[config.mk]
export PLATFORM = ihp-sg13g2
export DESIGN_NAME = axis_pixels_sequencer_flat
export DESIGN_NICKNAME = d
export VERILOG_FILES = /design/src/rtl/axis_pixels_seq_pkg.sv /design/src/rtl/axis_pixels_sequencer_if.sv /design/src/rtl/axis_pixels_sequencer_reg.sv /design/src/rtl/axis_pixels_sequencer.sv /design/src/flat_wrapper.sv
export SDC_FILE = /design/constraint.sdc
export NUM_CORES = 1
export LEC_CHECK = 0
export BUFFER_PORTS_ARGS = -buffer_cell sg13g2_buf_2
export CORE_MARGIN = 35
export CORE_UTILIZATION = 50
export CTS_CLUSTER_DIAMETER = 100
export DETAILED_ROUTE_END_ITERATION = 10
export PLACE_DENSITY = 0.86
export RECOVER_POWER = 50
export REMOVE_ABC_BUFFERS = 1
export SLEW_MARGIN = 20
export SYNTH_ARGS = -nofsm -noshare
export SYNTH_HDL_FRONTEND = slang
export SYNTH_SLANG_ARGS = --single-unit
[constraint.sdc]
create_clock -name aclk -period 1.9 [get_ports aclk]
set_input_delay 0.285 -clock aclk [delete_from_list [all_inputs] [get_ports aclk]]
set_output_delay 0.285 -clock aclk [all_outputs]
set_load 0.01 [all_outputs]
[src/rtl/axis_pixels_seq_pkg.sv]
// Shared types for the pixel sequencer: FSM states and the packed per-image
// config header that precedes every image on the pixel stream.
package axis_pixels_seq_pkg;

  localparam int BITS_KH2           = 2;
  localparam int BITS_KW2           = 2;
  localparam int BITS_SH            = 2;
  localparam int BITS_IM_SHIFT_REGS = 5;

  typedef enum logic [1:0] {
    S_IDLE,
    S_HEADER,
    S_STREAM
  } state_t;

  // is_not_max lands at bit 0 of the header beat.
  typedef struct packed {
    logic [BITS_IM_SHIFT_REGS-1:0] words;
    logic [BITS_SH-1:0]            sh_1;
    logic [BITS_KW2-1:0]           kw2;
    logic [BITS_KH2-1:0]           kh2;
    logic                          is_lrelu;
    logic                          is_max;
    logic                          is_not_max;
  } cfg_t;

  localparam int CFG_WIDTH = $bits(cfg_t);

  function automatic cfg_t pack_cfg(
    input logic [2:0]                    flags,
    input logic [BITS_KH2-1:0]           kh2,
    input logic [BITS_KW2-1:0]           kw2,
    input logic [BITS_SH-1:0]            sh_1,
    input logic [BITS_IM_SHIFT_REGS-1:0] words
  );
    cfg_t c;
    c.words      = words;
    c.sh_1       = sh_1;
    c.kw2        = kw2;
    c.kh2        = kh2;
    c.is_lrelu   = flags[2];
    c.is_max     = flags[1];
    c.is_not_max = flags[0];
    return c;
  endfunction

endpackage

[src/rtl/axis_pixels_sequencer_if.sv]
// AXI-stream style pixel bus used on both sides of the sequencer.
interface axis_pixels_sequencer_if #(
  parameter int W = 64
) ();
  // A beat transfers on a rising clock edge where valid && ready. Once valid
  // is raised, the master holds valid/data/keep/last stable until that edge.
  logic           valid;
  logic           ready;
  logic [W-1:0]   data;
  logic [W/8-1:0] keep;
  logic           last;

  modport master (output valid, data, keep, last, input ready);
  modport slave  (input valid, data, keep, last, output ready);
endinterface

[src/rtl/axis_pixels_sequencer_reg.sv]
// Enabled register primitive with asynchronous active-low clear.
module axis_pixels_sequencer_reg #(
  parameter int W = 1
) (
  input  logic         clk,
  input  logic         rst_n,
  input  logic         en,
  input  logic [W-1:0] d,
  output logic [W-1:0] q
);
  always_ff @(posedge clk or negedge rst_n) begin
    if (!rst_n) q <= '0;
    else if (en) q <= d;
  end
endmodule

[src/rtl/axis_pixels_sequencer.sv]
// Per-layer sequencer: for each image emits a config header beat followed by
// the image's pixel beats. Optional stream checker: AXIS_PIXELS_SEQ_CHECK_EN.
module axis_pixels_sequencer
  import axis_pixels_seq_pkg::*;
#(
  parameter int S_PIXELS_WIDTH_LF = 64,
  parameter int BITS_BEATS        = 20,
  parameter int BITS_IMAGES       = 12
) (
  input  logic                          aclk,
  input  logic                          aresetn,
  input  logic                          cmd_valid,
  output logic                          cmd_ready,
  input  logic [2:0]                    cmd_flags,
  input  logic [BITS_KH2-1:0]           cmd_kh2,
  input  logic [BITS_KW2-1:0]           cmd_kw2,
  input  logic [BITS_SH-1:0]            cmd_sh_1,
  input  logic [BITS_IM_SHIFT_REGS-1:0] cmd_words,
  input  logic [BITS_BEATS-1:0]         cmd_beats_1,
  input  logic [BITS_IMAGES-1:0]        cmd_images_1,
  axis_pixels_sequencer_if.slave        s,
  axis_pixels_sequencer_if.master       m,
  output logic                          done,
  output logic                          busy,
  output state_t                        state
`ifdef AXIS_PIXELS_SEQ_CHECK_EN
  ,
  output logic                          err,
  output logic [BITS_IMAGES-1:0]        err_img
`endif
);

  localparam int KEEP_W = S_PIXELS_WIDTH_LF / 8;

  cfg_t                   cfg;
  logic [BITS_BEATS-1:0]  beats_1;
  logic [BITS_IMAGES-1:0] images_1;

  logic [BITS_BEATS-1:0]  beat_cnt, beat_d;
  logic [BITS_IMAGES-1:0] img_cnt, img_d;
  logic                   beat_en, img_en;
  logic                   accept, m_fire, stream_fire, last_beat, final_img;

  assign accept      = (state == S_IDLE) && cmd_valid;
  assign m_fire      = m.valid && m.ready;
  assign stream_fire = (state == S_STREAM) && m_fire;
  assign last_beat   = (beat_cnt == beats_1);
  assign final_img   = (img_cnt == images_1);
  assign busy        = (state != S_IDLE);

  assign beat_en = accept || stream_fire;
  assign beat_d  = (accept || last_beat) ? '0 : beat_cnt + BITS_BEATS'(1);
  assign img_en  = accept || (stream_fire && last_beat && !final_img);
  assign img_d   = accept ? '0 : img_cnt + BITS_IMAGES'(1);

  axis_pixels_sequencer_reg #(.W(BITS_BEATS)) u_beat_cnt (
    .clk(aclk), .rst_n(aresetn), .en(beat_en), .d(beat_d), .q(beat_cnt)
  );

  axis_pixels_sequencer_reg #(.W(BITS_IMAGES)) u_img_cnt (
    .clk(aclk), .rst_n(aresetn), .en(img_en), .d(img_d), .q(img_cnt)
  );

  // Stream state is a pure passthrough so pixels see no added latency.
  always_comb begin
    cmd_ready = 1'b0;
    s.ready   = 1'b0;
    m.valid   = 1'b0;
    m.data    = '0;
    m.keep    = '0;
    m.last    = 1'b0;
    case (state)
      S_IDLE: cmd_ready = 1'b1;
      S_HEADER: begin
        m.valid = 1'b1;
        m.data  = {{(S_PIXELS_WIDTH_LF-CFG_WIDTH){1'b0}}, cfg};
        m.keep  = {KEEP_W{1'b1}};
      end
      S_STREAM: begin
        m.valid = s.valid;
        s.ready = m.ready;
        m.data  = s.data;
        m.keep  = s.keep;
        m.last  = last_beat;
      end
      default: ;
    endcase
  end

  always_ff @(posedge aclk or negedge aresetn) begin
    if (!aresetn) begin
      state    <= S_IDLE;
      cfg      <= '0;
      beats_1  <= '0;
      images_1 <= '0;
      done     <= 1'b0;
    end else begin
      done <= 1'b0;
      case (state)
        S_IDLE: if (cmd_valid) begin
          cfg      <= pack_cfg(cmd_flags, cmd_kh2, cmd_kw2, cmd_sh_1, cmd_words);
          beats_1  <= cmd_beats_1;
          images_1 <= cmd_images_1;
          state    <= S_HEADER;
        end
        S_HEADER: if (m.ready) state <= S_STREAM;
        S_STREAM: if (m_fire && last_beat) begin
          if (final_img) begin
            done  <= 1'b1;
            state <= S_IDLE;
          end else begin
            state <= S_HEADER;
          end
        end
        default: state <= S_IDLE;
      endcase
    end
  end

`ifdef AXIS_PIXELS_SEQ_CHECK_EN
  // Counter framing is authoritative; the DMA marker is only cross-checked.
  always_ff @(posedge aclk or negedge aresetn) begin
    if (!aresetn) begin
      err     <= 1'b0;
      err_img <= '0;
    end else if (stream_fire && (s.last != last_beat) && !err) begin
      err     <= 1'b1;
      err_img <= img_cnt;
    end
  end
`else
  logic unused_s_last;
  assign unused_s_last = s.last;
`endif

endmodule

[src/flat_wrapper.sv]
// flat-port wrapper written by rule: the top's interface ports become plain ports
module axis_pixels_sequencer_flat import axis_pixels_seq_pkg::*;
#(
  parameter int S_PIXELS_WIDTH_LF = 64,
  parameter int BITS_BEATS        = 20,
  parameter int BITS_IMAGES       = 12
)
  (aclk, aresetn, cmd_valid, cmd_ready, cmd_flags, cmd_kh2, cmd_kw2, cmd_sh_1, cmd_words, cmd_beats_1, cmd_images_1, done, busy, state, s_valid, s_data, s_keep, s_last, s_ready, m_valid, m_data, m_keep, m_last, m_ready);
  axis_pixels_sequencer_if #(.W((64))) s_i ();
  axis_pixels_sequencer_if #(.W((64))) m_i ();
  input  logic aclk;
  input  logic aresetn;
  input  logic cmd_valid;
  output logic cmd_ready;
  input  logic [2:0] cmd_flags;
  input  logic [BITS_KH2-1:0] cmd_kh2;
  input  logic [BITS_KW2-1:0] cmd_kw2;
  input  logic [BITS_SH-1:0] cmd_sh_1;
  input  logic [BITS_IM_SHIFT_REGS-1:0] cmd_words;
  input  logic [BITS_BEATS-1:0] cmd_beats_1;
  input  logic [BITS_IMAGES-1:0] cmd_images_1;
  output logic done;
  output logic busy;
  output state_t state;
  input wire logic [$bits(s_i.valid)-1:0] s_valid;
  input wire logic [$bits(s_i.data)-1:0] s_data;
  input wire logic [$bits(s_i.keep)-1:0] s_keep;
  input wire logic [$bits(s_i.last)-1:0] s_last;
  output wire logic [$bits(s_i.ready)-1:0] s_ready;
  output wire logic [$bits(m_i.valid)-1:0] m_valid;
  output wire logic [$bits(m_i.data)-1:0] m_data;
  output wire logic [$bits(m_i.keep)-1:0] m_keep;
  output wire logic [$bits(m_i.last)-1:0] m_last;
  input wire logic [$bits(m_i.ready)-1:0] m_ready;
  assign s_i.valid = s_valid;
  assign s_i.data = s_data;
  assign s_i.keep = s_keep;
  assign s_i.last = s_last;
  assign s_ready = s_i.ready;
  assign m_valid = m_i.valid;
  assign m_data = m_i.data;
  assign m_keep = m_i.keep;
  assign m_last = m_i.last;
  assign m_i.ready = m_ready;
  axis_pixels_sequencer #(.S_PIXELS_WIDTH_LF(S_PIXELS_WIDTH_LF), .BITS_BEATS(BITS_BEATS), .BITS_IMAGES(BITS_IMAGES)) u_core (.aclk(aclk), .aresetn(aresetn), .cmd_valid(cmd_valid), .cmd_ready(cmd_ready), .cmd_flags(cmd_flags), .cmd_kh2(cmd_kh2), .cmd_kw2(cmd_kw2), .cmd_sh_1(cmd_sh_1), .cmd_words(cmd_words), .cmd_beats_1(cmd_beats_1), .cmd_images_1(cmd_images_1), .s(s_i), .m(m_i), .done(done), .busy(busy), .state(state));
endmodule
==> results.toml, run 1 <==
[route]
antenna_left = 0
post-route-drc-count = 0
firstDrtPassIters = 4
initialDrtViolationCount = 165
num_vias = 4134
routed_wirelength_um = 22800
avgRoutedWirePerCell_um = 31.9
via_per_inst = 5.78

[synth]
syn_avg_cell_area_um2 = 17.6
ys_ff_latch = 81
ys_types = 28
synth_cells = 464
seq_area_frac_synth = 0.487
syn_area_mm2 = 0.00815
yosysWarnings = 1

[clock_tree]
cts_buffers = 17
clock-sinks = 81
clock_path_buffers = 2
clk_latency_ps = 330
h-tree-depth = 4
clk_pin_slew_worst_paths_ps = 30
cts_root_buf = "buf_4"
cts_tree = "built"

[floorplan]
die_x_um = 198
dieArea_mm2 = 0.0391
start_util = 0.514
row_count = 33
die-height_um = 198
core-area_mm2 = 0.0159
io_pins = 204
taps = 0

[run]
maxCapViolCount = 0

[final_layout]
drive_above_1_share = 0.306
n_antenna_cell = 0
final_cell_mix = "buf_2 (196), dfrbpq_1 (81), buf_1 (58)"
nets = 826
nFillCells = 752
area_growth_pct = 29.5
final_common_cell = "buf_2"
fin_cells = 715

[timing]
finalMaxSlewViolations = 0
finalCritPeriodShare = 0.910
tns_ps = 0
timing.fmax_mhz = 578
tightest_slew_ps = 471
setup_violations = 0
rsz0062_at_grt = "no"
fanout_violations = 1
layout_min_cycle_time_ps = 1730
finClkSkew_ps = 6.26
relSlewSlack = 0.812
fin_worst_hold_slack_ps = 136
hold_viol = 0

[worst_setup_path]
crit_required_ps = 1620
arrival_ps = 1440
critPathKind = "register to output pin"
cp_max_fo = 5
startpoint_type = "register"
end_kind = "output pin"

[placement]
numPlacedInstances = 680
dpl.hpwl_um = 19700
portBuffers = 202
gp_congestion = 0.650

[global_route]
grt_max_degree = 17
grt_pass1_wl_um = 32000
antenna_found_initial = 0
grt_pass1_vias = 4083
overflow = 0
track_usage = 0.0749

[pwr]
cellPowerDensity_mw_per_mm2 = 616
power_leakage_nw = 410
peakVddDrop_v = 0.0113

[outcome]
violations = "max-fanout violations"
status = "complete, but fails checks"

[worst_hold_path]
hold_class = "input pin to register"
## timing repair
action,in CTS,in global routing
endpoints found under the setup margin,0,15
hold buffers,0,0
gates resized for setup,0,1
setup buffers,0,3
## cells by family (layout without fill, tap and decap cells)
family,count (synthesis),in the layout,synth area share
simple gates,162,162,0.184
flops,81,81,0.487
compound gates,71,71,0.0914
buf+inv,60,311,0.0561
mux,48,48,0.107
xor+xnor,42,42,0.0748
## cell usage after synthesis
library cell / n / area [um2]
a21o_1: 21 / 267
nand2_1: 24 / 174
buf_1: 28 / 203
inv_1: 22 / 120
mux2_1: 48 / 871
xor2_1: 37 / 537
nand2b_1: 8 / 72.6
nand3_1: 14 / 127
nand3b_1: 3 / 38.1
nor2b_1: 2 / 18.1
xnor2_1: 5 / 72.6
nor2_1: 16 / 116
nor3_1: 5 / 45.4
nor4_1: 9 / 98.0
a22oi_1: 14 / 152
and4_1: 3 / 43.5
or2_1: 5 / 45.4
a21oi_1: 19 / 172
buf_8: 3 / 70.8
and3_1: 2 / 25.4
buf_2: 7 / 63.5
or3_1: 5 / 63.5
and2_1: 57 / 517
nor4_2: 1 / 21.8
o21ai_1: 17 / 154
or4_2: 1 / 16.3
dfrbpq_1: 81 / 3970
nand4_1: 7 / 76.2
## sequential cells by signal (all words and copies together) (netlist names)
register,cells
u_core.beats_1,20
u_core.u_beat_cnt.q,20
u_core.cfg,14
u_core.images_1,12
u_core.u_img_cnt.q,12
u_core.state,2
u_core.done,1
## stage by stage
step | cell area, um2 | utilization | power [mW] | setup WS (ps)
2_1_floorplan | 7810 | - | 4.49 | -315
3_3_place_gp | 10100 | 0.637 | 5.36 | 190
3_5_place_dp | 10100 | 0.637 | 5.44 | 127
4_1_cts | 10600 | 0.667 | 6.57 | 95.6
5_1_grt | 10600 | 0.665 | 6.79 | 53.0
6_report | 10600 | 0.665 | 6.50 | 171
## final cells by class
class | instances | area, um2 | area share
flip-flops and latches | 81 | 3970 | 0.376
clock inverters | 15 | 81.6 | 0.00774
inverters | 22 | 120 | 0.0113
multi-input cells | 323 | 3730 | 0.353
repair buffers | 257 | 2260 | 0.214
clock buffers | 17 | 392 | 0.0371
## metal layers
metal	track usage	wire length, um	up-vias
Metal4	0	570	2
Metal3	0.135	11800	92
Metal5	0	17	-
Metal2	0.168	10400	1912
Metal1	-	-	2128
## worst paths after layout
check	slack (ps)	endpoint	startpoint	cells past startpoint
hold / removal	140	u_core.images_1[9]	cmd_images_1[9]	2
min in group asynchronous	280	u_core.u_img_cnt.q[3]	aresetn	1
setup reg to reg	240	u_core.u_beat_cnt.q[11]	u_core.u_beat_cnt.q[7]	7
hold reg to reg	320	u_core.cfg[10]	u_core.cfg[10]	1
max in group asynchronous	970	u_core.state[1]	aresetn	4
setup / recovery	170	m_last	u_core.u_beat_cnt.q[7]	6
## worst max-delay path, stage by stage (launching register included)
cell	delay [ps]
dfrbpq_1	230
xor2_1	130
nor4_1	260
nand3_1	170
nor2_1	110
and2_1	120
buf_2	90
## report_power, final
| group | internal, mW | switching [mW] | total, mW |
|---|---|---|---|
| Combinational | 1.10 | 0.984 | 2.08 |
| Clock | 0.658 | 0.454 | 1.11 |
| Sequential | 3.05 | 0.253 | 3.31 |
(Power assumes the default switching activity.)
==> run 2: changes to the inputs <==
--- a/config.mk
+++ b/config.mk
@@ -6,6 +6,7 @@
 export NUM_CORES = 1
 export LEC_CHECK = 0
 export BUFFER_PORTS_ARGS = -buffer_cell sg13g2_buf_2
+export CORE_ASPECT_RATIO = 0.75
 export CORE_MARGIN = 35
 export CORE_UTILIZATION = 50
 export CTS_CLUSTER_DIAMETER = 100
==> run 2 against run 1 <==
  * The run still ends with max-fanout violations unresolved
  * Wire length increased by 1.7%
  * Sequential power about the same
  * Final area increased by 2.8%
  * Clock power increased by 67%
  * Die area increased by 0.47%
  * Sequential cell count unchanged
  * First-iteration DRC count increased by 23%
  * Via count decreased by 0.63%
  * Global-route usage increased by 0.12 points
  * Largest cell class unchanged
  * Largest power group unchanged
==> results.toml, run 2 (synthesis results as in run 1) <==
[pwr]
clkPwrFrac = 0.255
power_leakage_nw = 384
intPower_mw = 5.41
p_seq_frac = 0.458
sw_frac_of_total = 0.252
p_sw_mw = 1.83
peakVddDrop_v = 0.00663
p_total_mw = 7.24
cellPowerDensity_mw_per_mm2 = 667
combPwrFrac = 0.287

[route]
num_vias = 4108
post-route-drc-count = 0
avgRoutedWirePerCell_um = 32.6
via_per_inst = 5.78
firstDrtPassIters = 4
initialDrtViolationCount = 203
routed_wirelength_um = 23200
antenna_left = 0

[final_layout]
nets = 822
area_growth_pct = 33.1
final_common_cell = "buf_2"
final_cell_mix = "buf_2 (197), dfrbpq_1 (81), and2_1 (57)"
fin_cells = 711
n_antenna_cell = 0
postLayoutCoreUtil = 0.696
top_regs = "u_core.beats_1 x20, u_core.u_beat_cnt.q x20, u_core.cfg x14"
drive_above_1_share = 0.305

[global_route]
antenna_found_initial = 0
overflow = 0
grt_pass1_wl_um = 33500
track_usage = 0.0761
grt_max_degree = 17
grt_pass1_vias = 4141

[clock_tree]
clock-sinks = 81
cts_buffers = 17
clk_latency_ps = 300
clk_pin_slew_worst_paths_ps = 30
clock_path_buffers = 2
cts_root_buf = "buf_8"
h-tree-depth = 4
cts_tree = "built"

[placement]
numPlacedInstances = 679
dpl.hpwl_um = 19800
portBuffers = 202
place_ws_ps = 181
gp_congestion = 0.677

[floorplan]
die-height_um = 181
taps = 0
die_x_um = 217
row_count = 28
core-area_mm2 = 0.0156
io_pins = 204
start_util = 0.523
dieArea_mm2 = 0.0393

[worst_setup_path]
crit_required_ps = 1620
cp_max_fo = 8
end_kind = "output pin"
arrival_ps = 1470
startpoint_type = "register"
critPathKind = "register to output pin"

[timing]
hold_viol = 0
setup_violations = 0
tightest_slew_ps = 346
layout_min_cycle_time_ps = 1760
finClkSkew_ps = 19.4
finalMaxSlewViolations = 0
fanout_violations = 1
rsz0062_at_grt = "no"
relSlewSlack = 0.862
timing.fmax_mhz = 569
fin_ws_ps = 141
finalCritPeriodShare = 0.926

[worst_hold_path]
hold_class = "input pin to register"

[outcome]
status = "complete, but fails checks"
violations = "max-fanout violations"

[run]
maxCapViolCount = 0
[run 2: critical path, cell delays in order (launching register included)]
cell and delay (ps):
dfrbpq_1 210, nor2b_1 170, buf_1 190, buf_1 180, buf_1 190, a21o_1 150, buf_2 100
[run 2: what timing repair did]
action | in CTS | in global routing
setup buffers | 0 | 0
hold buffers | 0 | 0
resized for setup | 0 | 1
endpoints found under the setup margin | 0 | 2
[run 2: final timing paths]
path	from	endpoint	slack [ps]	cells past startpoint
min in group asynchronous	aresetn	u_core.u_beat_cnt.q[14]	420	2
worst max register to register	u_core.u_beat_cnt.q[0]	u_core.u_img_cnt.q[4]	170	8
worst min register to register	u_core.u_img_cnt.q[11]	u_core.u_img_cnt.q[11]	310	1
worst max-delay path	u_core.state[1]	m_keep[1]	140	6
max in group asynchronous	aresetn	u_core.u_beat_cnt.q[6]	1120	3
worst min-delay path	cmd_beats_1[19]	u_core.beats_1[19]	170	2
[run 2: final cells by class]
type | count | area (um2)
repair buffers | 253 | 2190
multi-input cells | 323 | 3740
inverters | 22 | 120
fillers | 707 | 4750
clock inverters | 15 | 81.6
clock buffers | 17 | 749
flip-flops and latches | 81 | 3970
[run 2: power by group through the flow]
stage / Combinational, mW / Clock, mW / Sequential [mW]
after global placement: 2.00 / 0 / 3.31
after global routing: 2.23 / 1.93 / 3.37
after CTS: 2.09 / 1.87 / 3.32
after floorplan: 1.24 / 0 / 3.25
final: 2.08 / 1.85 / 3.32
after detailed placement: 2.07 / 0 / 3.34
[run 2: layer usage]
| layer | vias to the layer above | global-route usage | wire [um] |
|---|---|---|---|
| Metal5 | - | 0 | 0 |
| Metal2 | 1915 | 0.191 | 12800 |
| Metal1 | 2119 | - | - |
| Metal3 | 74 | 0.120 | 10100 |
| Metal4 | 0 | 0 | 305 |
[run 2: per-stage QoR]
step | hold WS [ps] | setup TNS [ps] | area, um2
after detailed placement | 312 | 0 | 10000
after CTS | 157 | 0 | 10900
after global placement | 309 | 0 | 10000
after global routing | 143 | 0 | 10800
final | 174 | 0 | 10800
after floorplan | 282 | -19520 | 7810
==> run 3: changes to the inputs <==
--- a/config.mk
+++ b/config.mk
@@ -6,12 +6,14 @@
 export NUM_CORES = 1
 export LEC_CHECK = 0
 export BUFFER_PORTS_ARGS = -buffer_cell sg13g2_buf_2
+export CELL_PAD_IN_SITES_DETAIL_PLACEMENT = 0
+export CELL_PAD_IN_SITES_GLOBAL_PLACEMENT = 1
 export CORE_ASPECT_RATIO = 0.75
 export CORE_MARGIN = 35
-export CORE_UTILIZATION = 50
+export CORE_UTILIZATION = 39
 export CTS_CLUSTER_DIAMETER = 100
 export DETAILED_ROUTE_END_ITERATION = 10
-export PLACE_DENSITY = 0.86
+export PLACE_DENSITY = 0.87
 export RECOVER_POWER = 50
 export REMOVE_ABC_BUFFERS = 1
 export SLEW_MARGIN = 20
==> run 3 against run 2 <==
  * Fmax grew 2.8%
  * Sequential share of layout area shrank 0.15 points
  * Final area grew 0.40%
  * Die area grew 18%
  * Sequential cell count is the same
  * Sequential power is essentially flat
  * Cell count is the same
  * Non-clock buffer count is the same
  * Clock skew shrank 14 ps
  * The run still ends with max-fanout violations unresolved
  * Register-to-register slack gained 110 ps
  * Via count shrank 3.5%
==> results.toml, run 3 (synthesis results as in run 1) <==
[timing]
finalCritPeriodShare = 0.900
hold_viol = 0
timing.fmax_mhz = 585
fanout_violations = 1
rsz0062_at_grt = "no"
finClkSkew_ps = 5.77
finalMaxSlewViolations = 0
tightest_slew_ps = 446
setup_violations = 0
relSlewSlack = 0.822
layout_min_cycle_time_ps = 1710

[global_route]
grt_pass1_wl_um = 32600
grt_pass1_vias = 4069
antenna_found_initial = 0
track_usage = 0.0645
overflow = 0
grt_max_degree = 17

[pwr]
sw_frac_of_total = 0.248
combPwrFrac = 0.289
cellPowerDensity_mw_per_mm2 = 667
intPower_mw = 5.46
peakVddDrop_v = 0.0106
p_seq_frac = 0.456
clkPwrFrac = 0.255
power_leakage_nw = 655
p_sw_mw = 1.80

[worst_setup_path]
startpoint_type = "register"
timing.critical_path.to = "m_data[22]"
r2r-end = "u_core.u_img_cnt.q[3]"
r2r_setup_slack_ps = 280
crit_top_cell = "buf_2"
rr_worst_depth = 7
crit_required_ps = 1620
critPathSlowestCell = "nor2b_1"
cp_max_fo = 8
arrival_ps = 1430
critPathKind = "register to output pin"
crit_chain = "nor2b_1, buf_1, buf_2, and2_1, buf_2"
cp_slowest_stage_delay_ps = 380
end_kind = "output pin"
rr_startpoint = "u_core.u_beat_cnt.q[4]"
crit_start = "u_core.state[0]"

[final_layout]
nFillCells = 1123
final_common_cell = "buf_2"
final_cell_mix = "buf_2 (200), dfrbpq_1 (81), and2_1 (57)"
nets = 822
area_growth_pct = 33.6
postLayoutCoreUtil = 0.541
fin_cells = 711
n_antenna_cell = 0
final_area_mm2 = 0.0109
top_regs = "u_core.beats_1 x20, u_core.u_beat_cnt.q x20, u_core.cfg x14"
drive_above_1_share = 0.312

[clock_tree]
cts_root_buf = "buf_8"
clock_path_buffers = 2
cts_tree = "built"
clk_latency_ps = 300
cts_buffers = 17
clk_pin_slew_worst_paths_ps = 30
postCtsSetupBuffers = 0
postCtsHoldBufs = 0
cts_resized = 0
clock-sinks = 81
h-tree-depth = 4

[route]
avgRoutedWirePerCell_um = 32.4
via_per_inst = 5.57
antenna_left = 0
initialDrtViolationCount = 181
post-route-drc-count = 0
num_vias = 3963
firstDrtPassIters = 4
routed_wirelength_um = 23000

[floorplan]
die-height_um = 195
io_pins = 204
dieArea_mm2 = 0.0462
taps = 0
core-area_mm2 = 0.0201
die_x_um = 237
row_count = 32
start_util = 0.405

[placement]
dpl.hpwl_um = 19700
place_area_mm2 = 0.0101
gp_congestion = 0.619
portBuffers = 202
numPlacedInstances = 679

[run]
maxCapViolCount = 0

[worst_hold_path]
hold_class = "input pin to register"

[outcome]
violations = "max-fanout violations"
status = "complete, but fails checks"
## run 3: changes by cell type in the layout (fill, tap and decap cells not counted)
cell,before,now
buf_1,56,50
buf_2,197,200
buf_8,1,4
nor4_1,8,9
nor4_2,2,1
## run 3: power by group through the flow
stage	logic [mW]	clock network (mW)	registers [mW]
CTS	2.14	1.89	3.33
floorplan	1.24	0	3.25
finish	2.10	1.85	3.31
global placement	2.08	0	3.33
detailed placement	2.12	0	3.34
global route	2.28	1.95	3.36
## run 3: per-layer routing
metal   track usage  share of wire  vias up  wire length [um]
Metal2        0.161           0.56     1796             12900
Metal4            0         0.0063        0               144
Metal1            -              -     2117                 -
Metal5            0              0        -                 0
Metal3        0.102           0.43       50              9990
## run 3: area by class of cell
class	instances	area [um2]	share of cell area
clock buffers	17	749	0.0688
clock inverters	15	81.6	0.00750
inverters	22	120	0.0110
multi-input cells	323	3720	0.342
flip-flops and latches	81	3970	0.364
repair buffers	253	2250	0.206
## run 3: worst min path at each step
stage,from,end,depth (start not counted)
CTS,cmd_beats_1[8],u_core.beats_1[8],2
finish,cmd_images_1[1],u_core.images_1[1],2
floorplan,u_core.u_img_cnt.q[11],u_core.u_img_cnt.q[11],1
detailed placement,u_core.cfg[3],u_core.cfg[3],1
global placement,u_core.u_beat_cnt.q[19],u_core.u_beat_cnt.q[19],2
global route,cmd_beats_1[8],u_core.beats_1[8],2
## run 3: stage by stage
stage                     power (mW)  setup TNS (ps)  setup slack (ps)  hold slack, ps
after global placement          5.40               0               346             311
after floorplan                 4.49          -19520              -315             282
after CTS                       7.35               0               143             158
after detailed placement        5.46               0               287             314
final                           7.26               0               190             176
after global routing            7.60               0              40.9             149
## run 3: worst max-delay path, delay by kind of cell, from the launching register on
kind	cells	cell delay (ps)
and+or+nand+nor	2	490
buffers and inverters	3	410
DFF	1	230
